$ cat config.mk
export PLATFORM = ihp-sg13g2
export DESIGN_NAME = load_scheduler_flat
export DESIGN_NICKNAME = d
export VERILOG_FILES = /design/src/rtl/load_scheduler_if.sv /design/src/rtl/load_scheduler.sv /design/src/flat_wrapper.sv
export SDC_FILE = /design/constraint.sdc
export NUM_CORES = 1
export LEC_CHECK = 0
export ABC_AREA = 1
export CAP_MARGIN = 25
export CORE_MARGIN = 22
export CORE_UTILIZATION = 40
export CTS_BUF_LIST = sg13g2_buf_16
export DETAILED_ROUTE_END_ITERATION = 12
export DONT_BUFFER_PORTS = 1
export PLACE_DENSITY_LB_ADDON = 0.2
export RECOVER_POWER = 25
export SLEW_MARGIN = 20
export SYNTH_ARGS = -nofsm -noshare
export SYNTH_HDL_FRONTEND = slang
export SYNTH_SLANG_ARGS = --single-unit
$ cat constraint.sdc
create_clock -name clk -period 5.8 [get_ports clk]
set_clock_uncertainty 0.1 [all_clocks]
set_input_delay 1.16 -clock clk [delete_from_list [all_inputs] [get_ports clk]]
set_output_delay 1.16 -clock clk [all_outputs]
set_load 0.05 [all_outputs]
$ cat src/rtl/load_scheduler_if.sv
//------------------------------------------------------------------------------
// Module      : load_scheduler_if
// Description : Request/grant bundle between a load controller and the
//               load_scheduler.
// Revision    : 1.0 - initial release
//------------------------------------------------------------------------------
`default_nettype none

interface load_scheduler_if;
  logic [3:0] req;
  logic       fire;
  logic [3:0] grant;
  logic [2:0] busy_cnt;
  logic       wait_flag;
  logic       emerg;

  modport master (
    output req,
    output fire,
    input  grant,
    input  busy_cnt,
    input  wait_flag,
    input  emerg
  );

  modport slave (
    input  req,
    input  fire,
    output grant,
    output busy_cnt,
    output wait_flag,
    output emerg
  );
endinterface

`default_nettype wire

$ cat src/rtl/load_scheduler.sv
//------------------------------------------------------------------------------
// Module      : load_scheduler
// Description : Round-robin scheduler for four loads (heat, cool, pump,
//               sprinkler) with a concurrency limit, run-time budget,
//               heat/cool exclusion and a fire emergency override.
//               Define LOAD_SCHEDULER_FIRE_EN to enable the fire override.
// Revision    : 1.0 - initial release
//------------------------------------------------------------------------------
`default_nettype none

module load_scheduler #(
  parameter int MAX_ON  = 2,
  parameter int MAX_RUN = 16
) (
  input  wire logic          clk,
  input  wire logic          reset,
  load_scheduler_if.slave    bus
);

  localparam logic [2:0] C_MAX_ON  = 3'(MAX_ON);
  localparam logic [4:0] C_MAX_RUN = 5'(MAX_RUN);
  localparam logic [3:0] C_EMERG_GRANT = 4'b1000;

  typedef enum logic [0:0] {
    ST_RUN   = 1'b0,
    ST_EMERG = 1'b1
  } state_t;

  state_t      r_state;
  state_t      w_state_nxt;
  logic [3:0]  r_grant;
  logic [3:0]  w_grant_nxt;
  logic [1:0]  r_rr_ptr;
  logic [1:0]  w_rr_ptr_nxt;
  logic [4:0]  r_run_cnt [4];
  logic [4:0]  w_run_cnt_nxt [4];
  logic [2:0]  r_busy_cnt;
  logic [2:0]  w_busy_nxt;
  logic        r_wait_flag;
  logic        w_wait_nxt;
  logic        r_emerg;
  logic        w_fire;

  logic [3:0]  w_waiting;
  logic [3:0]  w_force;
  logic [3:0]  w_keep;
  logic [3:0]  w_scan;
  logic [1:0]  w_scan_last;
  logic        w_scan_any;

`ifdef LOAD_SCHEDULER_FIRE_EN
  assign w_fire = bus.fire;
`else
  logic unused_fire;
  assign unused_fire = bus.fire;
  assign w_fire      = 1'b0;
`endif

  function automatic logic [2:0] popcount4(input logic [3:0] v);
    popcount4 = 3'(v[0]) + 3'(v[1]) + 3'(v[2]) + 3'(v[3]);
  endfunction

  assign w_waiting = bus.req & ~r_grant;

  // A load at its budget yields only when some other load is actually waiting.
  always_comb begin
    w_force = 4'b0000;
    for (int i = 0; i < 4; i++) begin
      w_force[i] = r_grant[i] && (r_run_cnt[i] == C_MAX_RUN) &&
                   |(w_waiting & ~(4'b0001 << i));
    end
  end

  assign w_keep = r_grant & bus.req & ~w_force;

  // Released loads still have r_grant set, so w_waiting already excludes them.
  always_comb begin
    logic [2:0] slots;
    logic       heat_held;
    logic       cool_held;
    logic [1:0] idx;
    w_scan      = w_keep;
    w_scan_last = r_rr_ptr;
    w_scan_any  = 1'b0;
    slots       = C_MAX_ON - popcount4(w_keep);
    heat_held   = w_keep[0];
    cool_held   = w_keep[1];
    for (int k = 0; k < 4; k++) begin
      idx = r_rr_ptr + 2'(k);
      if ((slots != 3'd0) && w_waiting[idx] &&
          !((idx == 2'd0) && cool_held) && !((idx == 2'd1) && heat_held)) begin
        w_scan[idx] = 1'b1;
        slots       = slots - 3'd1;
        w_scan_last = idx;
        w_scan_any  = 1'b1;
        if (idx == 2'd0) heat_held = 1'b1;
        if (idx == 2'd1) cool_held = 1'b1;
      end
    end
  end

  always_comb begin
    w_state_nxt  = r_state;
    w_grant_nxt  = r_grant;
    w_rr_ptr_nxt = r_rr_ptr;
    case (r_state)
      ST_RUN: begin
        if (w_fire) begin
          w_state_nxt = ST_EMERG;
          w_grant_nxt = C_EMERG_GRANT;
        end else begin
          w_grant_nxt = w_scan;
          if (w_scan_any) w_rr_ptr_nxt = w_scan_last + 2'd1;
        end
      end
      ST_EMERG: begin
        if (w_fire) begin
          w_grant_nxt = C_EMERG_GRANT;
        end else begin
          w_state_nxt = ST_RUN;
          w_grant_nxt = 4'b0000;
        end
      end
      default: begin
        w_state_nxt = ST_RUN;
        w_grant_nxt = 4'b0000;
      end
    endcase

    for (int i = 0; i < 4; i++) begin
      if ((w_state_nxt == ST_EMERG) || !w_grant_nxt[i]) begin
        w_run_cnt_nxt[i] = 5'd0;
      end else if (!r_grant[i]) begin
        w_run_cnt_nxt[i] = 5'd1;
      end else if (r_run_cnt[i] >= C_MAX_RUN) begin
        w_run_cnt_nxt[i] = C_MAX_RUN;
      end else begin
        w_run_cnt_nxt[i] = r_run_cnt[i] + 5'd1;
      end
    end

    w_busy_nxt = popcount4(w_grant_nxt);
    w_wait_nxt = |(bus.req & ~w_grant_nxt);
  end

  always_ff @(posedge clk) begin
    if (reset) begin
      r_state     <= ST_RUN;
      r_grant     <= 4'b0000;
      r_rr_ptr    <= 2'd0;
      r_busy_cnt  <= 3'd0;
      r_wait_flag <= 1'b0;
      r_emerg     <= 1'b0;
      for (int i = 0; i < 4; i++) r_run_cnt[i] <= 5'd0;
    end else begin
      r_state     <= w_state_nxt;
      r_grant     <= w_grant_nxt;
      r_rr_ptr    <= w_rr_ptr_nxt;
      r_busy_cnt  <= w_busy_nxt;
      r_wait_flag <= w_wait_nxt;
      r_emerg     <= (w_state_nxt == ST_EMERG);
      for (int i = 0; i < 4; i++) r_run_cnt[i] <= w_run_cnt_nxt[i];
    end
  end

  assign bus.grant     = r_grant;
  assign bus.busy_cnt  = r_busy_cnt;
  assign bus.wait_flag = r_wait_flag;
  assign bus.emerg     = r_emerg;

endmodule

`default_nettype wire

$ cat src/flat_wrapper.sv
// flat-port wrapper written by rule: the top's interface ports become plain ports
module load_scheduler_flat 
#(
  parameter int MAX_ON  = 2,
  parameter int MAX_RUN = 16
)
  (clk, reset, bus_req, bus_fire, bus_grant, bus_busy_cnt, bus_wait_flag, bus_emerg);
  load_scheduler_if bus_i ();
  input  wire logic clk;
  input  wire logic reset;
  input wire logic [$bits(bus_i.req)-1:0] bus_req;
  input wire logic [$bits(bus_i.fire)-1:0] bus_fire;
  output wire logic [$bits(bus_i.grant)-1:0] bus_grant;
  output wire logic [$bits(bus_i.busy_cnt)-1:0] bus_busy_cnt;
  output wire logic [$bits(bus_i.wait_flag)-1:0] bus_wait_flag;
  output wire logic [$bits(bus_i.emerg)-1:0] bus_emerg;
  assign bus_i.req = bus_req;
  assign bus_i.fire = bus_fire;
  assign bus_grant = bus_i.grant;
  assign bus_busy_cnt = bus_i.busy_cnt;
  assign bus_wait_flag = bus_i.wait_flag;
  assign bus_emerg = bus_i.emerg;
  load_scheduler #(.MAX_ON(MAX_ON), .MAX_RUN(MAX_RUN)) u_core (.clk(clk), .reset(reset), .bus(bus_i));
endmodule
Yosys cells after proc, flatten, opt, wreduce, memory -nomap -nowiden
Memories as Yosys holds them, arrays and structs flattened.
Cells that the tools add are included.
{"block": "totals", "in_bits": 7, "mem_bits_ro": 0, "ramBits": 20, "out_inout_bits": 9, "register_bits": 10, "word_cells": 172, "memories": 1, "latchBits": 0}
{"name": "u_core.r_run_cnt", "depth": 4, "word_bits": 5, "rd": 4, "rd_clocked_by_memory_dff": 0, "wr": 4, "line": "load_scheduler.sv:35", "text": "logic [4:0] r_run_cnt [4];"}
{"block": "classes", "add_sub_neg": 18, "bitwise_logic": 15, "muxes": 61, "multipliers": 0, "n_reduce_logical": 53, "div_mod_pow": 0, "eq_ne": 8, "n_lt_le_gt_ge": 12, "shift": 0}
{"op": "$mux 5", "n": 16}
{"op": "$logic_and 1x1->1", "n": 32}
{"op": "$mux 1", "n": 27}
{"op": "$add 5x1->5 const B", "n": 4}
{"op": "$eq 5x5->1 const B", "n": 4}
{"op": "$ge 5x5->1 const B", "n": 4}
{"op": "$and 4x4->4", "n": 4}
{"op": "$mux 4", "n": 4}
{"op": "$or 4x4->4", "n": 4}
{"op": "$add 3x1->3", "n": 4}
{"op": "$lt 2x3->1 const B", "n": 4}
{"op": "$not 4->4", "n": 3}
{"op": "$reduce_bool 3->1", "n": 4}
{"op": "$reduce_or 3->1", "n": 4}
{"op": "$mux 3", "n": 3}
{"op": "$sub 3x1->3 const B", "n": 3}
{"op": "$bmux 1 s2", "n": 4}
{"op": "$demux 1 s2", "n": 4}
{"op": "$eq 2x1->1 const B", "n": 4}
{"op": "$ge 2x1->1 const B", "n": 4}
{"op": "$logic_not 1->1", "n": 8}
{"op": "$logic_not 2->1", "n": 4}
{"op": "$mux 2", "n": 3}
{"op": "$add 1x1->2", "n": 2}
{"op": "5 further kinds", "n": 10}

Logic depth before layout (Yosys ltp)
Gate-level depths: netlist of the first run.
{"block": "logic_depth", "word_depth": 33, "mapped_depth": 31, "mapped_depth_nobuf": 31}

Worst setup path before layout of the first run
No wires, ideal clock.
{"block": "synth_timing", "path_type": "input to register", "start": "input port bus_req[3]", "end": "register u_core.r_busy_cnt[1], in the netlist u_core.bus.busy_cnt[1]", "setup_time_ns": 0.118, "path_stages": 26, "slack_ns": 2.465, "t_required_ns": 5.582, "t_arrival_ns": 3.117, "n_path_buf": 0, "path_cell_list": "nand2_2 nand3_1 nand2_1 nand2_2 nand2_2 nand2_2 nand2_2 nand2_2 inv_2 nor2_2 nor3_2 nand3_1 nand3_1 nand3_1 nand2_2 nand3_1 nand3_1 nor2_1 nor2_2 nand4_1 nand3_1 nand3_1 nand2_2 nand3_1 nand2_1 nor2b_2"}
{"block": "synth_via", "elab_chain_len": 32, "elab_cells_between_ends": 83, "classes_between": "add/sub (10); mux (27); bitwise (8); reduce/logical (38)"}
{"item": "from (decl)", "line": "flat_wrapper.sv:11", "text": "input wire logic [$bits(bus_i.req)-1:0] bus_req;"}
{"item": "branches (longest 28 deep; another with $add 3x1->3)"}
{"item": "$mux 4 *", "line": "load_scheduler.sv:90", "text": "if ((slots != 3'd0) && w_waiting[idx] &&"}
{"item": "$add 1x1->2", "line": "load_scheduler.sv:60", "text": "popcount4 = 3'(v[0]) + 3'(v[1]) + 3'(v[2]) + 3'(v[3]);"}
{"item": "$add 3x1->3", "line": "load_scheduler.sv:60"}
{"item": "$add 3x1->3 *", "line": "load_scheduler.sv:60"}
{"item": "to (signal assigned)", "line": "load_scheduler.sv:159", "text": "r_busy_cnt <= w_busy_nxt;"}
{"item": "to (decl)", "line": "load_scheduler.sv:37", "text": "logic [2:0] r_busy_cnt;"}
Every way passes the cells marked *. The select of a mux whose other input is x is not followed.
A chain may end at the register's enable or synchronous reset.

Final worst setup path of the first run
{"block": "layout_timing", "start": "input port bus_req[1]", "end": "register u_core.r_wait_flag, in the netlist u_core.bus.wait_flag"}
{"block": "layout_via", "elab_chain_len": 32, "elab_cells_between_ends": 83, "classes_between": "add/sub (7); mux (27); bitwise (10); reduce/logical (39)"}
{"item": "branches (longest 30 deep; another with $add 3x1->3)"}
{"item": "$and 4x4->4 *", "line": "load_scheduler.sv:143", "text": "w_wait_nxt = |(bus.req & ~w_grant_nxt);"}
{"item": "$reduce_or 4->1 *", "line": "load_scheduler.sv:143"}
{"item": "to (signal assigned)", "line": "load_scheduler.sv:160", "text": "r_wait_flag <= w_wait_nxt;"}
{"item": "to (decl)", "line": "load_scheduler.sv:39", "text": "logic r_wait_flag;"}
Marks and branches as above.

==> reports/results.tsv, run 1 <==
metric	value	unit
viasPerCell	5.484	
yosys.area.top_type	dfrbpq_1	
cts.path.max_buffers	2	
dr.pass1.iters	4	
ir_drop	2.359	mV
final_common_cell	nand2_1	
layout.cells.non_filler	341	
num_vias	1870	
ant_nets	0	
r2r-end	u_core.bus.wait_flag	
cp.arrival	3.78	ns
antenna_found_initial	0	
io_pins	16	
num_rows	25	
final_cell_mix	47 x nand2_1, 36 x inv_1, 32 x nor2_1	
p_sw_share	34.96	%
synth_top_cell_area_share	37.82	%
fin_hold_ws	0.2109	ns
layout-drive-gt1-share	17.89	%
area_growth_syn_to_layout	14.99	%
antenna_cells	0	
yosys_register_bits	30	
yosysWarnings	1	
rrSetupSlack	2.51	ns
drv_cap	0	
htree_levels	3	
setup_viol	0	
p_int	0.7204	mW
cts_tree	built	
drcViolationCount	0	
p_switching	0.3874	mW
slowest_delay	0.31	ns
drt_iter0_drc	69	
rsz0062_at_grt	no	
timing_worst_setup_path_type	input pin to register	
endpoint	u_core.bus.wait_flag	
gr-usage-all-layers	4.885	%
p_seq_share	33.3	%
timing.rr.start	u_core.bus.grant[1]	
wire_per_inst	19.78	um
clock-sinks	30	
start_util	41.80	%
grt_pass1_wl	10910	um
clkTransAtPathRegs	0.02	ns
powerDensity	248.0	mW/mm^2
ys_types	34	
start_kind	input pin	
slew_violations	0	
finalPower	1.108	mW
fmax	260.1	MHz
min_path_type	register to register	
post-route-min-period	3.845	ns
dieArea	0.02033	mm^2
dp_hpwl	5476	um
dieHeight	142.6	um
clkPwrFrac	27.5	%
fin_nets	348	
synth_compound_area_share	10.27	%
finalHoldViolations	0	
synth_xor_xnor_area_share	1.867	%
grt_max_degree	10	
min-delay-start	u_core.r_run_cnt[1][1]	
cts_buffers	9	
syn_area_per_cell	12.83	um^2
synth_comb_area_leader	simple AND/OR/NAND/NOR gates	
combPwrFrac	39.2	%
nFillCells	585	
r2r_cells	25	
grt_pass1_vias	1894	
maxSlewHeadroom	87.27	%
synth_mux_area_share	0.9804	%
wirelength	6745	um
grt_overflow_total	0	
fin_crit_sh	66.30	%
cpMostUsedCell	nand3_1	
cts.repair.resized	0	
status	complete, no violations	
worst-path-max-fanout	6	
num_tap_cells	0	
gp_congestion	0.4697	
dieWidth	142.6	um
place_inst	330	
startpoint	bus_req[1]	
synth-simple-area-share	40.43	%
clk_latency	0.17	ns
layout.area.seq	0.001470	mm^2
root_buffer	buf_16	
syn_inst	303	
multi_input_area	0.002072	mm^2
portBuffers	0	
required	5.74	ns
syn_area	0.003886	mm^2
cp_slowest_cell	o21ai_1	
drv_fanout	0	
synth_area_leaders	dfrbpq_1 38%, nand2_1 8.6%, nor2_1 6.0%	
cts_setup_buffers	0	
path_cells	nand2_1 > nand3_1 > a21oi_2 > nand2_2 > nand2_2 > nand2_2 > nand2_2 > nand3_1 > nand4_1 > nand2_1 > nand3_1 > nand3_1 > nand2_2 > nand3_1 > nand3_1 > nor2b_2 > nor2b_2 > nor2b_2 > nor2_2 > o21ai_1 > o21ai_1 > nor2b_1 > a221oi_1 > a21oi_1	
coreArea	0.009299	mm^2
worstMarginPinSlew	0.3192	ns
hold_buffers	0	
tns	0	ns
crit_path_end_kind	register	
yosysSeqAreaShare	37.82	%
p_leak	317.0	nW
worst max-delay path, delay by kind of cell:
kind	cells	cell delay, ns
AO/OA/AOI/OAI	5	0.82
AND/OR/NAND/NOR	19	1.81
metal layers:
metal,vias up,routed length [um],track usage [%]
Metal1,1036,-,-
Metal2,810,3532,11.92
Metal3,24,3082,8.086
Metal4,0,130,0
Metal5,-,0,0
power by group through the flow:
stage	sequential (mW)	clock [mW]	combinational, mW
2_1_floorplan	0.364	0	0.360
3_3_place_gp	0.372	0	0.424
3_5_place_dp	0.373	0	0.429
4_1_cts	0.371	0.310	0.432
5_1_grt	0.372	0.318	0.486
6_report	0.369	0.305	0.434
how the worst min path moves through the flow:
stage | end | slack (ns) | cells after the start
after CTS | u_core.r_run_cnt[1][1] | 0.21 | 2
after detailed placement | u_core.r_run_cnt[1][1] | 0.21 | 2
after global placement | u_core.r_run_cnt[1][1] | 0.21 | 2
final | u_core.r_run_cnt[1][1] | 0.21 | 2
after floorplan | u_core.r_run_cnt[1][1] | 0.19 | 2
after global routing | u_core.r_run_cnt[1][1] | 0.23 | 2
flip-flops by register name (all words and copies together) (netlist names):
name	flops
u_core.bus.busy_cnt	3
u_core.bus.wait_flag	1
u_core.bus.grant	4
u_core.r_rr_ptr	2
u_core.r_run_cnt	20
metrics by stage:
| step | utilization, % | setup slack [ns] | area, um^2 |
|---|---|---|---|
| final | 48.06 | 1.955 | 4469 |
| after global routing | 48.06 | 1.667 | 4469 |
| after CTS | 48.16 | 2.017 | 4478 |
| after detailed placement | 43.65 | 1.849 | 4059 |
| after global placement | 43.65 | 1.852 | 4059 |
| after floorplan | - | 2.465 | 4097 |
cell usage after synthesis, drive strengths merged:
cell / n
nand2: 65
inv: 45
nor2: 41
dfrbpq: 30
nand3: 23
nor3: 17
a21oi: 16
o21ai: 16
nor2b: 13
and2: 6
nand4: 6
a21o: 4
xnor2: 4
buf: 3
nand2b: 3
a22oi: 2
mux2: 2
or2: 2
a221oi: 1
nand3b: 1
tiehi: 1
tielo: 1
xor2: 1
kinds of logic after synthesis:
kind of cell,count (synthesis)
AO/OA/AOI/OAI,39
buffers and inverters,48
flip-flops,30
other,2
multiplexers,2
XOR/XNOR,5
AND/OR/NAND/NOR,177
final cells by class:
cell class,count,area share [%]
Clock inverter,2,0.2436
Inverter,45,6.171
Multi-Input combinational cell,223,46.37
Sequential cell,30,32.89
Tie cell,31,5.035
Timing Repair Buffer,1,0.1624
Clock buffer,9,9.135
(Power assumes the default switching activity.)
==> inputs of run 2 (changes only) <==
--- a/config.mk
+++ b/config.mk
@@ -5,7 +5,7 @@
 export SDC_FILE = /design/constraint.sdc
 export NUM_CORES = 1
 export LEC_CHECK = 0
-export ABC_AREA = 1
+export ABC_AREA = 0
 export CAP_MARGIN = 25
 export CORE_MARGIN = 22
 export CORE_UTILIZATION = 40
==> constraint.sdc (replaced) <==
create_clock -name clk -period 3.9 [get_ports clk]
set_clock_uncertainty 0.1 [all_clocks]
set_input_delay 0.78 -clock clk [delete_from_list [all_inputs] [get_ports clk]]
set_output_delay 0.78 -clock clk [all_outputs]
set_load 0.05 [all_outputs]
==> run 2 against run 1 <==
  * Synthesized area up 5.4%
  * Sequential share of layout area down 1.5 points
  * Synthesized cell count down 2.6%
  * Sequential power up 56%
  * Critical endpoint is now u_core.bus.busy_cnt[0]
  * Largest power group unchanged
==> reports/results.tsv, run 2 <==
metric	value	unit	change
timing_worst_setup_path_type	input pin to register		unchanged
final_common_cell	nor2_1		was nand2_1
maxSlewHeadroom	85.07	%	was 87.27%
antenna_cells	0		unchanged
clk_latency	0.16	ns	was 0.17 ns
htree_levels	3		unchanged
layout-drive-gt1-share	5.389	%	was 17.89%
clock-sinks	30		unchanged
wirelength	7558	um	was 6745 um
powerDensity	368.4	mW/mm^2	was 248.0 mW/mm^2
grt_overflow_total	0		unchanged
synth_ff_type	dfrbpq_1		unchanged
gr-usage-all-layers	5.011	%	was 4.885%
hold_buffers	0		unchanged
num_tap_cells	0		unchanged
p_leak	346.4	nW	was 317.0 nW
ir_drop	3.441	mV	was 2.359 mV
wire_per_inst	22.63	um	was 19.78 um
worst-path-max-fanout	6		unchanged
cts_setup_buffers	0		unchanged
num_rows	26		was 25
portBuffers	0		unchanged
num_vias	2105		was 1870
cts_tree	built		unchanged
dieHeight	145.2	um	was 142.6 um
drt_iter0_drc	99		was 69
synth_top_cell_area_share	35.87	%	was 37.82%
drv_fanout	0		unchanged
ys_types	35		was 34
antenna_found_initial	0		unchanged
r2r_cells	13		was 25
grt_pass1_vias	2107		was 1894
largest_register_ffs	20		unchanged
min_path_type	register to register		unchanged
cts.repair.resized	0		unchanged
yosys.area.top_type	dfrbpq_1		unchanged
gp_congestion	0.4976		was 0.4697
syn_inst	295		was 303
finalPower	1.724	mW	was 1.108 mW
dieArea	0.02108	mm^2	was 0.02033 mm^2
cts.path.max_buffers	2		unchanged
synth_common_cells	36 x nor2_1, 30 x dfrbpq_1, 26 x nand2_1		was 46 x nand2_1, 34 x inv_1, 32 x nor2_1
cp.arrival	3.36	ns	was 3.78 ns
r2r-end	u_core.bus.busy_cnt[0]		was u_core.bus.wait_flag
ant_nets	0		unchanged
synth_most_common_cell	nor2_1		was nand2_1
fin_crit_sh	87.70	%	
syn_area_per_cell	13.89	um^2	was 12.83 um^2
grt_max_degree	19		was 10
status	complete, no violations		unchanged
tns	0	ns	unchanged
syn_area	0.004097	mm^2	was 0.003886 mm^2
endpoint	u_core.bus.busy_cnt[0]		was u_core.bus.wait_flag
rrSetupSlack	0.65	ns	was 2.51 ns
timing.rr.start	u_core.bus.grant[0]		was u_core.bus.grant[1]
final_cell_mix	36 x nor2_1, 30 x dfrbpq_1, 30 x tiehi		was 47 x nand2_1, 36 x inv_1, 32 x nor2_1
coreArea	0.009907	mm^2	was 0.009299 mm^2
start_util	41.36	%	was 41.80%
dp_hpwl	6067	um	was 5476 um
finalHoldViolations	0		unchanged
drv_cap	0		unchanged
cts_buffers	9		unchanged
viasPerCell	6.302		was 5.484
yosysSeqAreaShare	35.87	%	was 37.82%
root_buffer	buf_16		unchanged
yosys_register_bits	30		unchanged
crit_path_end_kind	register		unchanged
setup_viol	0		unchanged
area_growth_syn_to_layout	14.22	%	was 14.99%
io_pins	16		unchanged
startpoint	bus_req[0]		was bus_req[1]
dr.pass1.iters	4		unchanged
fin_nets	341		was 348
slew_violations	0		unchanged
synth_area_leaders	dfrbpq_1 36%, nor2_1 6.4%, nand3_1 4.7%		was dfrbpq_1 38%, nand2_1 8.6%, nor2_1 6.0%
fmax	292.4	MHz	
yosysWarnings	1		unchanged
drcViolationCount	0		unchanged
required	3.84	ns	was 5.74 ns
worstMarginPinSlew	0.3745	ns	was 0.3192 ns
rsz0062_at_grt	no		unchanged
grt_pass1_wl	12230	um	was 10910 um
clkTransAtPathRegs	0.02	ns	about the same
start_kind	input pin		unchanged
top_register	u_core.r_run_cnt		unchanged
post-route-min-period	3.420	ns	
dieWidth	145.2	um	was 142.6 um
## run 2: changes by cell type after synthesis, moves of 8 or more
cell,delta
a221oi_1,+9
and2_1,+12
inv_1,-27
inv_2,-8
nand2_1,-20
nand2_2,-18
nor2_2,-9
nor2b_2,-8
nor4_1,+10
xor2_1,+9
## run 2: cell type report
cell class / count / area (um^2)
Tie cell: 31 / 225.0
Multi-Input combinational cell: 244 / 2448
Sequential cell: 30 / 1470
Clock buffer: 9 / 408.2
Clock inverter: 2 / 10.89
Inverter: 7 / 38.10
Fill cell: 609 / 5227
Timing Repair Buffer: 11 / 79.83
## run 2: power by group
group / switching [mW] / internal (mW)
Combinational: 0.438 / 0.264
Sequential: 0.0739 / 0.502
Clock: 0.111 / 0.335
## run 2: worst min-delay path by stage
stage | start | endpoint | cells after the start
5_1_grt | u_core.r_run_cnt[0][4] | u_core.r_run_cnt[0][2] | 1
3_5_place_dp | u_core.r_run_cnt[2][4] | u_core.r_run_cnt[2][4] | 2
2_1_floorplan | u_core.r_run_cnt[0][4] | u_core.r_run_cnt[0][1] | 1
6_report | u_core.r_run_cnt[2][4] | u_core.r_run_cnt[2][4] | 2
3_3_place_gp | u_core.r_run_cnt[3][4] | u_core.r_run_cnt[3][4] | 2
4_1_cts | u_core.r_run_cnt[0][4] | u_core.r_run_cnt[0][3] | 1
## run 2: metrics by stage
stage	instances	hold WS, ns	setup WS [ns]	util (%)	instance area [um^2]
6_report	334	0.2200	0.4798	47.23	4679
5_1_grt	334	0.2389	0.3354	47.23	4679
4_1_cts	334	0.2247	0.5236	47.23	4679
3_5_place_dp	323	0.2194	0.3475	43.00	4260
3_3_place_gp	323	0.2128	0.3395	43.00	4260
2_1_floorplan	324	0.1933	0.8311	-	4307
## run 2: critical path, stage by stage
cell	delay [ns]
nand2b_1	0.06
nand3_1	0.11
a21o_1	0.22
xnor2_1	0.23
a221oi_1	0.30
nand2_2	0.18
a221oi_1	0.35
nor2_1	0.24
a221oi_1	0.25
and2_1	0.22
nor2_1	0.09
and3_1	0.11
or4_1	0.19
## run 2: cell families (layout without fill, tap and decap cells)
| logic type | Yosys count | after routing | share of synthesized area [%] |
|---|---|---|---|
| flops | 30 | 30 | 35.87 |
| mux | 2 | 2 | 0.8858 |
| other cells | 2 | 31 | 0.3543 |
| simple gates | 166 | 166 | 37.20 |
| compound gates | 57 | 57 | 14.92 |
| xor+xnor | 19 | 19 | 6.732 |
| buf+inv | 19 | 29 | 4.030 |
## run 2: layer usage
layer / vias up / routed length, um / global-route usage (%)
Metal5: - / 0 / 0
Metal4: 0 / 197 / 0
Metal3: 48 / 3469 / 8.174
Metal2: 943 / 3891 / 12.36
Metal1: 1114 / - / -
==> inputs of run 3 (changes only) <==
==> constraint.sdc (replaced) <==
create_clock -name clk -period 3.7 [get_ports clk]
set_clock_uncertainty 0.1 [all_clocks]
set_input_delay 0.74 -clock clk [delete_from_list [all_inputs] [get_ports clk]]
set_output_delay 0.74 -clock clk [all_outputs]
set_load 0.05 [all_outputs]
==> run 3 against run 2 <==
  * Count of clock-buffer cells in the layout unchanged
  * Combinational power increased by 9.3%
  * Total power increased by 6.2%
  * Non-clock buffer count increased by 6
  * Sequential share of layout area decreased by 0.29 points
  * Die area unchanged
  * Setup slack improved by 0.045 ns
  * Routed wire length increased by 1.9%
  * Critical endpoint unchanged
  * Critical path depth unchanged
  * Register-to-register slack about the same
  * Global-route usage increased by 0.21 points
  * Core utilization increased by 0.44 points
==> reports/results.tsv, run 3 (synthesized netlist as in run 2, its figures left out) <==
metric	value	unit	change
num_rows	26		unchanged
dieHeight	145.2	um	unchanged
dr.pass1.iters	4		unchanged
io_pins	16		unchanged
clock-sinks	30		unchanged
path_cells	nand2b_1 > nand3_1 > a21o_1 > xnor2_1 > a221oi_1 > and2_1 > a221oi_1 > nor2_1 > nor3_1 > or4_1 > xor2_1 > and3_1 > or4_1		was nand2b_1 > nand3_1 > a21o_1 > xnor2_1 > a221oi_1 > nand2_2 > a221oi_1 > nor2_1 > a221oi_1 > and2_1 > nor2_1 > and3_1 > or4_1
top_layer_used	Metal4		unchanged
dpl_worst_slack	0.3523	ns	was 0.3475 ns
viasPerCell	6.385		was 6.302
wl_metal3	3489	um	was 3469 um
hold_buffers	0		unchanged
multi_input_area	0.002448	mm^2	unchanged
root_buffer	buf_16		unchanged
min_path_type	register to register		unchanged
worstMarginPinSlew	0.3078	ns	was 0.3745 ns
finalInstanceArea	0.004723	mm^2	was 0.004679 mm^2
fmax	315.0	MHz	
largest_register_ffs	20		unchanged
dieWidth	145.2	um	unchanged
status	complete, no violations		unchanged
maxSlewHeadroom	87.73	%	was 85.07%
drt_iter0_drc	88		was 99
fin_nets	347		was 341
gr-usage-all-layers	5.223	%	was 5.011%
num_vias	2171		was 2105
worst-path-max-fanout	6		unchanged
coreArea	0.009907	mm^2	unchanged
start_kind	input pin		unchanged
nFillCells	608		was 609
num_tap_cells	0		unchanged
drcViolationCount	0		unchanged
antenna_found_initial	0		unchanged
endpoint	u_core.bus.busy_cnt[0]		unchanged
slowest_delay	0.29	ns	was 0.35 ns
rsz0062_at_grt	no		unchanged
area_growth_syn_to_layout	15.28	%	was 14.22%
rrSetupSlack	0.64	ns	was 0.65 ns
post-route-min-period	3.175	ns	
dieArea	0.02108	mm^2	unchanged
layout_setup_ws	0.5250	ns	was 0.4798 ns
wire_per_inst	22.65	um	was 22.63 um
tns	0	ns	unchanged
r2r_cells	13		unchanged
setup_viol	0		unchanged
drv_fanout	0		unchanged
startpoint	bus_req[0]		unchanged
top_register	u_core.r_run_cnt		unchanged
r2r-end	u_core.bus.busy_cnt[0]		unchanged
ir_drop	3.759	mV	was 3.441 mV
crit_path_end_kind	register		unchanged
cts_tree	built		unchanged
portBuffers	0		unchanged
grt_overflow_total	0		unchanged
wl_metal2	3935	um	was 3891 um
postLayoutCoreUtil	47.67	%	was 47.23%
required	3.64	ns	was 3.84 ns
place_inst	329		was 323
place_area	0.004304	mm^2	was 0.004260 mm^2
start_util	41.36	%	unchanged
timing.rr.start	u_core.bus.grant[0]		unchanged
powerDensity	387.6	mW/mm^2	was 368.4 mW/mm^2
drv_cap	0		unchanged
htree_levels	3		unchanged
cts_setup_buffers	0		unchanged
final_cell_mix	36 x nor2_1, 30 x dfrbpq_1, 30 x tiehi		unchanged
gp_congestion	0.4977		was 0.4976
layout.area.seq	0.001470	mm^2	unchanged
cts_buffers	9		unchanged
wl_metal4	277	um	was 197 um
ant_nets	0		unchanged
finalHoldViolations	0		unchanged
p_leak	343.1	nW	was 346.4 nW
grt_pass1_vias	2145		was 2107
grt_max_degree	19		unchanged
clkTransAtPathRegs	0.02	ns	about the same
cp_slowest_cell	a221oi_1		unchanged
antenna_cells	0		unchanged
grt_pass1_wl	12630	um	was 12230 um
fin_crit_sh	85.81	%	
timing_worst_setup_path_type	input pin to register		unchanged
layout.cells.non_filler	340		was 334
final_common_cell	nor2_1		unchanged
clk_latency	0.16	ns	about the same
cp.arrival	3.12	ns	was 3.36 ns
layout-drive-gt1-share	5.294	%	was 5.389%
cts.path.max_buffers	2		unchanged
dp_hpwl	6182	um	was 6067 um
cts.repair.resized	0		unchanged
wirelength	7702	um	was 7558 um
slew_violations	0		unchanged
==> run 3: cell count changes in the layout (fill, tap and decap cells not counted) <==
cell	delta
buf_1	+6
==> run 3: where the power goes <==
part	internal (mW)	switching, mW
Combinational	0.288	0.478
Clock	0.354	0.117
Sequential	0.529	0.0639
==> run 3: cell type report <==
class                   instances  area share, %
clock buffers                   9          8.644
flip-flops and latches         30          31.12
inverters                       7         0.8068
repair buffers                 17          2.612
multi-input cells             244          51.82
tie cells                      31          4.764
clock inverters                 2         0.2305
==> run 3: worst min path at each step <==
stage | startpoint | to | slack (ns) | cells after the start
floorplan | u_core.r_run_cnt[0][4] | u_core.r_run_cnt[0][1] | 0.19 | 1
global placement | u_core.r_rr_ptr[1] | u_core.r_rr_ptr[1] | 0.21 | 2
detailed placement | u_core.r_rr_ptr[1] | u_core.r_rr_ptr[1] | 0.20 | 2
CTS | u_core.r_rr_ptr[1] | u_core.r_rr_ptr[1] | 0.21 | 2
global route | u_core.r_rr_ptr[1] | u_core.r_rr_ptr[1] | 0.24 | 2
finish | u_core.r_rr_ptr[1] | u_core.r_rr_ptr[1] | 0.21 | 2
==> run 3: layer usage <==
| metal | vias up | global-route usage [%] |
|---|---|---|
| Metal2 | 986 | 12.93 |
| Metal4 | 0 | 0 |
| Metal3 | 53 | 8.487 |
| Metal1 | 1132 | - |
| Metal5 | - | 0 |
==> run 3: per-stage QoR <==
stage | total power [mW] | hold slack (ns)
after floorplan | 1.197 | 0.1933
after global placement | 1.361 | 0.2063
after detailed placement | 1.356 | 0.2033
after CTS | 1.833 | 0.2095
after global routing | 1.937 | 0.2427
final | 1.831 | 0.2054
==> run 3: worst max-delay path: cells and delay by family <==
kind | cells | cell delay (ns)
compound gates | 3 | 0.62
simple gates | 8 | 1.35
xor+xnor | 2 | 0.39
